File: src/rtl/mux4_1_reg.sv
// Registered 4-to-1 multiplexer with valid qualification and a select-change pulse.
// Optional even-parity output enabled by defining MUX4_1_REG_PARITY_EN.
module mux4_1_reg #(
    parameter int unsigned WIDTH = 1
) (
    input  logic             clk,
    input  logic             rst,
    input  logic             in_valid,
    input  logic [WIDTH-1:0] i0,
    input  logic [WIDTH-1:0] i1,
    input  logic [WIDTH-1:0] i2,
    input  logic [WIDTH-1:0] i3,
    input  logic [1:0]       sel,
    output logic [WIDTH-1:0] out,
    output logic             out_valid,
    output logic             sel_changed
`ifdef MUX4_1_REG_PARITY_EN
    ,
    output logic             out_parity
`endif
);

    logic [WIDTH-1:0] out_q, out_d;
    logic             out_valid_q, out_valid_d;
    logic             sel_changed_q, sel_changed_d;
    logic [1:0]       last_sel_q, last_sel_d;
    logic [WIDTH-1:0] sel_word;

    always_comb begin
        sel_word = i0;
        case (sel)
            2'b00:   sel_word = i0;
            2'b01:   sel_word = i1;
            2'b10:   sel_word = i2;
            2'b11:   sel_word = i3;
            default: sel_word = i0;
        endcase
    end

    // Output word and last-sel only move on an accepted input; otherwise they hold.
    always_comb begin
        out_d         = out_q;
        out_valid_d   = 1'b0;
        sel_changed_d = 1'b0;
        last_sel_d    = last_sel_q;
        if (in_valid) begin
            out_d         = sel_word;
            out_valid_d   = 1'b1;
            sel_changed_d = (sel != last_sel_q);
            last_sel_d    = sel;
        end
    end

    always_ff @(posedge clk) begin
        if (rst) begin
            out_q         <= '0;
            out_valid_q   <= 1'b0;
            sel_changed_q <= 1'b0;
            last_sel_q    <= 2'b00;
        end else begin
            out_q         <= out_d;
            out_valid_q   <= out_valid_d;
            sel_changed_q <= sel_changed_d;
            last_sel_q    <= last_sel_d;
        end
    end

    assign out         = out_q;
    assign out_valid   = out_valid_q;
    assign sel_changed = sel_changed_q;

`ifdef MUX4_1_REG_PARITY_EN
    logic out_parity_q, out_parity_d;

    always_comb begin
        out_parity_d = ^out_d;
    end

    always_ff @(posedge clk) begin
        if (rst) begin
            out_parity_q <= 1'b0;
        end else begin
            out_parity_q <= out_parity_d;
        end
    end

    assign out_parity = out_parity_q;
`endif

endmodule

File: config.mk
export PLATFORM = asap7
export DESIGN_NAME = mux4_1_reg
export DESIGN_NICKNAME = d
export VERILOG_FILES = /design/src/rtl/mux4_1_reg.sv
export SDC_FILE = /design/constraint.sdc
export NUM_CORES = 1
export LEC_CHECK = 0
export BUFFER_PORTS_ARGS = -buffer_cell BUFx4_ASAP7_75t_R
export CAP_MARGIN = 20
export CORE_AREA = 1 1 5.1 5.3
export CORNER = TC
export DETAILED_ROUTE_END_ITERATION = 16
export DIE_AREA = 0 0 6.1 6.3
export PLACE_DENSITY = 0.47
export SETUP_SLACK_MARGIN = 5.0
export SLEW_MARGIN = 20
export SYNTH_ARGS = -nofsm -noshare
export SYNTH_HDL_FRONTEND = slang
export SYNTH_SLANG_ARGS = --single-unit
File: constraint.sdc
# times in ps, capacitances in fF
create_clock -name clk -period 360 [get_ports clk]
set_input_delay 18 -clock clk [delete_from_list [all_inputs] [get_ports clk]]
set_output_delay 18 -clock clk [all_outputs]
set_load 2 [all_outputs]
# Word-level counts from Yosys, hierarchy flattened
# Cells that the tools add are included.
[word_totals] out_inout_bits=3 reg_bits=5 in_bits=9
[classes] bitwise=1 reduce_logical=2 n_mux=2 eq_ne=4
[ops] op="equality test 2 bit, second input constant" n=2
[ops] op="case mux 1 bit (4 select lines)" n=1
[ops] op="equality test 2 x 1 -> 1 bit, second input constant" n=1
[ops] op="logical NOT 2 bit" n=1
[ops] op="!= test 2 bit" n=1
[ops] op="OR reduction 2 bit" n=1
[ops] op="two-way mux 1 bit" n=1
[ops] op="NOT 1 bit" n=1

# Longest topological paths before layout
# Gate-level depths: netlist of the first run.
[depth] ltp_word=2 mapped_depth=3 ltp_nobuf=3

# Worst setup path before layout of the first run
# No wires, ideal clock.
[synth_path] path_type="reg2reg" from="register, netlist name out" to="register out_q, in the netlist out" setup_slack_ps=235.6 required_ps=343.1 synth_period_minus_slack_ps=124.4 arrival_time_ps=107.5 setup_time_ps=16.9 path_stages_with_launch=4 cell_sequence="DFFHQNx1 > INVx1 > OA21x2 > OA221x2"
[synth_lines] element="end signal: assignment" line="61" rtl="out_q <= out_d;"
[synth_lines] element="end: declaration" line="23" rtl="logic [WIDTH-1:0] out_q, out_d;"

# Final worst setup path of the first run
[layout_path] from="register out_q, in the netlist out" to="output port out"
[layout_lines] element="end: declaration" line="14" rtl="output logic [WIDTH-1:0] out,"
# No word-level cell between the ends.

==> out/results.ini, run 1 <==
[status]
status = complete, no violations

[worst_setup_path]
end_kind = output pin
cp-start-kind = register
critical-path-top-delay-family = flip-flops
path_class = reg -> out
worst-path-buf-inv = 2
cp_slowest_cell = DFFHQNx1
path_max_fanout = 2
cp.required_ps = 342
crit_chain = INVx1 -> BUFx4
crit_arrival_ps = 124
cpPeakStageDelay_ps = 49

[clocking]
clkSinkCount = 5
clk_latency_ps = 35
clk_pin_slew_ps = 12
ctsResizeCount = 0
numCtsBuffers = 3
clockBufferDepth = 2
cts_setup_buffers = 0
cts-hold-fix-buffers = 1
cts_tree = done
cts.root.buffer_cell = BUFx2
htreeDepth = 1

[detailed_routing]
first_pass_iters = 1
totalWireLength_um = 67
via_per_inst = 3.68
drc = 0
vias = 269
wl_per_cell_um = 0.918
initialDrtViolationCount = 0
antenna_left = 0

[timing]
period_needed_ps = 142
tightest_slew_ps = 31.6
clock_skew_ps = 1.09
finalCritPeriodShare_pct = 39.5
rsz0062_at_grt = no
fmax_mhz = 7030
whs_ps = 15.5
hold_viol_final = 0
finalSetupTns_ps = 0
slew_violations = 0
relSlewSlack_pct = 90.1
setup_viol = 0

[yosys]
synthArstFlopShare_pct = 0
netlist_area_sq_um = 3.49
yosysSeqAreaShare_pct = 41.8
syn_avg_cell_area_sq_um = 0.129
synth-seq-cells = 5
netlist_instances = 27
yosysMostFrequentCell = INVx1
ys_types = 11
synth.area.top_cells = DFFHQNx1 42%, XNOR2x2 9.2%, OA21x2 8.8%
yosys_warnings = 1
synthesis.nets = 36
netlist.area_leader.share_pct = 41.8
ys.flop_type = DFFHQNx1
synth.top_cells.by_count = 6 x INVx1, 5 x DFFHQNx1, 3 x AND2x2, 3 x OA21x2
yosysTopAreaCell = DFFHQNx1

[place]
port_buffers = 11
post-dp-hpwl_um = 60.4
globalplace.congestion = 0.457
placed_cells = 68

[layout]
antennaDiodeCount = 0
finalNetCount = 53
fill_cells = 83
syn_to_final_growth_pct = 67.8
layout.cells.non_filler = 73
multi_input_area_sq_um = 1.76
area.sequential_sq_um = 1.46
drive_gt1_share_pct = 62.8

[floorplanning]
core_area_sq_um = 16.4
start_util_pct = 21.2
fp.dieArea_sq_um = 38.4
die_height_um = 6.30
fp.dieW_um = 6.10
ios = 12
num_rows = 15

[run]
maxCapViolations = 0

[global_routing]
grt_first_pass_wirelength_um = 120
track_usage_pct = 2.75
grt_max_degree = 6
overflow = 0
grt_pass1_vias = 337

[pwr]
peakVddDrop_uv = 1710
leakage_nw = 4.52
power_density_mw_per_mm2 = 7850

[worst_hold_path]
hold_path_class = in -> reg

-- state kept, by name (all words and copies together) (netlist names) --
register	flops
last_sel_q	2
sel_changed	1
out_valid	1
out	1
-- layer usage --
layer  up-vias  part of all wire, %  track usage (%)  wire length [um]
M3          15                   49             5.13                33
M5           0                   15             2.83                10
M4          11                   10             2.98                 7
M2         127                   22             2.87                15
M6           0                    0                0                 0
M7           -                    0                0                 0
M1         116                    -                -                 -
-- cell families (layout without fill, tap and decap cells) --
kind of cell	Yosys count	in the layout	synth area share, %
DFF	5	5	41.8
and+or+nand+nor	7	7	17.6
xor gates and xnor gates	2	2	9.21
buffers and inverters	6	22	7.53
AOI/OAI and AO/OA	7	7	23.8
-- power breakdown --
part | internal (mW) | switching (mW) | leakage, nW
registers | 0.0177 | 0.000494 | 1.13
clock network | 0.0111 | 0.00681 | 0.273
logic | 0.00637 | 0.00346 | 3.11
total | 0.0351 | 0.0108 | 4.52
-- final cells by class --
class | count | area share (%)
clock buffers | 4 | 4.99
inverters | 6 | 4.49
multi-input cells | 16 | 30.2
flip-flops and latches | 5 | 24.9
well taps | 30 | 15.0
repair buffers | 12 | 20.4
-- path summary, 6_finish.rpt --
kind / start / end / slack [ps] / cells past startpoint
hold reg to reg: last_sel_q[1] / last_sel_q[1] / 75 / 2
hold / removal: rst / last_sel_q[1] / 16 / 3
setup reg to reg: last_sel_q[0] / sel_changed / 237 / 2
setup / recovery: out / out / 218 / 2
-- worst register-to-register path, delay by kind of cell, from the launching register on --
kind | cells | stage delay, ps
DFF | 1 | 58
xor gates and xnor gates | 1 | 39
AOI/OAI and AO/OA | 1 | 23
-- stage by stage --
stage               cell area [sq um]  setup WS (ps)  utilization [%]  power [mW]
CTS                              5.85            216             35.6      0.0463
finish                           5.85            218             35.6      0.0459
floorplan                        3.48            236                -      0.0238
detailed placement               5.48            229             33.4      0.0283
global route                     5.85            213             35.6      0.0477
global placement                 5.48            230             33.4      0.0282
-- cell usage in the layout (no fill, tap or decap), drive strengths merged, types with 2 or more instances in the layout --
cell type / n
BUF: 16
INV: 6
DFFHQN: 5
OA21: 3
AND2: 3
NAND2: 2
XNOR2: 2
AO21: 2
(Power assumes the default switching activity.)
==> run 2, diff against run 1 <==
==> constraint.sdc (replaced) <==
# times in ps, capacitances in fF
create_clock -name clk -period 133 [get_ports clk]
set_input_delay 6.65 -clock clk [delete_from_list [all_inputs] [get_ports clk]]
set_output_delay 6.65 -clock clk [all_outputs]
set_load 2 [all_outputs]
==> run 2 against run 1 <==
- non-clock buffer count is the same
- count of clock-buffer cells in the layout is the same
- utilization up 0.27 points
- design area is 0.75% higher
- flip-flop and latch count unchanged
- sequential power grew to 2.7 times the previous value
- highest routed layer unchanged
- critical path type unchanged
- worst setup slack got worse by 210 ps
- clock skew up 0.15 ps
- total power grew to 2.7 times the previous value
- cell count stayed put
==> out/results.ini, run 2 (synthesis results as in run 1) <==
[worst_hold_path]
min_path_cells = 3
hold_path_class = in -> reg
worstHoldEndpoint = last_sel_q[1]
min-delay-start = rst

[floorplanning]
fp.dieW_um = 6.10
start_util_pct = 21.2
ios = 12
fp.dieArea_sq_um = 38.4
die_height_um = 6.30
core_area_sq_um = 16.4
num_rows = 15

[timing]
slew_violations = 0
finalSetupTns_ps = 0
tightest_slew_ps = 30.4
setup_viol = 0
fmax_mhz = 7890
relSlewSlack_pct = 90.5
setup_ws_ps = 6.22
clock_skew_ps = 1.24
whs_ps = 4.13
hold_viol_final = 0
rsz0062_at_grt = yes
finalCritPeriodShare_pct = 95.3
period_needed_ps = 127

[worst_setup_path]
cp_slowest_cell = DFFHQNx1
reg2reg_to = sel_changed
critical-path-top-delay-family = flip-flops
cp.required_ps = 126
path_class = reg -> out
worst-path-buf-inv = 2
r2r_setup_slack_ps = 11
reg2regPathDepth = 2
cp-start-kind = register
r2r-start = last_sel_q[0]
cpPeakStageDelay_ps = 47
crit_chain = INVx1 -> BUFx4f
crit_arrival_ps = 120
end_kind = output pin
path_max_fanout = 2

[clocking]
cts.root.buffer_cell = BUFx2
cts_setup_buffers = 0
cts_tree = done
numCtsBuffers = 3
clk_latency_ps = 36
clk_pin_slew_ps = 12
clockBufferDepth = 2
htreeDepth = 1
clkSinkCount = 5

[pwr]
p_int_mw = 0.0952
p_switching_mw = 0.0291
power_density_mw_per_mm2 = 21100
combPwrFrac_pct = 21.7
leakage_nw = 4.59
sequentialPowerShare_pct = 39.5
pwr-share-clk_pct = 38.8
peakVddDrop_uv = 3650
switching_share_pct = 23.4

[layout]
largest_reg_flops = 2
fin_util_pct = 35.9
syn_to_final_growth_pct = 69.0
drive_gt1_share_pct = 62.8
final_cell_mix = 8 x BUFx4, 6 x INVx1, 5 x BUFx2, 5 x DFFHQNx1
antennaDiodeCount = 0
top_register = last_sel_q
final_common_cell = BUFx4
fill_cells = 89
finalNetCount = 53
stdcell_area_sq_um = 5.89

[global_routing]
grt_first_pass_wirelength_um = 110
grt_max_degree = 6
track_usage_pct = 2.62
overflow = 0
grt_pass1_vias = 300

[place]
globalplace.congestion = 0.457
port_buffers = 11
post-dp-hpwl_um = 57.3
placed_cell_area_sq_um = 5.48
dp_slack_ps = 9.77

[detailed_routing]
antenna_left = 0
via_per_inst = 3.71
first_pass_iters = 2
totalWireLength_um = 63
drc = 0
vias = 271
initialDrtViolationCount = 4
wl_per_cell_um = 0.863

[status]
status = complete, no violations

[run]
maxCapViolations = 0

run 2: changes by cell type in the layout (fill, tap and decap cells not counted):
cell    delta
BUFx4f     +3
BUFx4      -3
run 2: metrics by stage:
stage | total power [mW] | std cells
2_1_floorplan | 0.0645 | 27
3_3_place_gp | 0.0763 | 68
3_5_place_dp | 0.0764 | 68
4_1_cts | 0.126 | 73
5_1_grt | 0.129 | 73
6_report | 0.124 | 73
run 2: power groups by stage:
| stage | Sequential [mW] | Clock (mW) | Combinational (mW) |
|---|---|---|---|
| 3_5_place_dp | 0.0502 | 0 | 0.0262 |
| 6_report | 0.0491 | 0.0483 | 0.0269 |
| 3_3_place_gp | 0.0502 | 0 | 0.0261 |
| 5_1_grt | 0.0492 | 0.0517 | 0.0282 |
| 4_1_cts | 0.0491 | 0.0496 | 0.0271 |
| 2_1_floorplan | 0.0501 | 0 | 0.0144 |
run 2: final cells by class:
type | count | area (sq um) | share of cell area [%]
Tap cell | 30 | 0.875 | 14.9
Inverter | 6 | 0.262 | 4.46
Timing Repair Buffer | 12 | 1.24 | 21.0
Clock buffer | 4 | 0.292 | 4.95
Multi-Input combinational cell | 16 | 1.76 | 30.0
Sequential cell | 5 | 1.46 | 24.8
run 2: worst max-delay path by stage:
stage                  startpoint     endpoint  depth (start not counted)
finish                        out          out                          2
global placement    last_sel_q[0]  sel_changed                          2
global route                  out          out                          2
CTS                     out_valid    out_valid                          2
floorplan                     out          out                          3
detailed placement  last_sel_q[0]  sel_changed                          2
run 2: tightest hold or removal path, delay by kind of cell:
family	cells	cell delay, ps
simple gates	1	10
buf+inv	2	35
run 2: metal layers:
metal	up-vias	wire length, um	GRT usage, %
M1	116	-	-
M2	126	16	3.17
M3	15	26	4.15
M4	14	7	2.98
M5	0	11	3.05
M6	0	0	0
M7	-	0	0
run 2: what timing repair did:
action                     in CTS  in global routing
setup endpoints to repair       2                  2
gates resized for setup         2                  1
pin swaps                       0                  0
hold endpoints to repair        1                  0
hold buffers                    1                  0
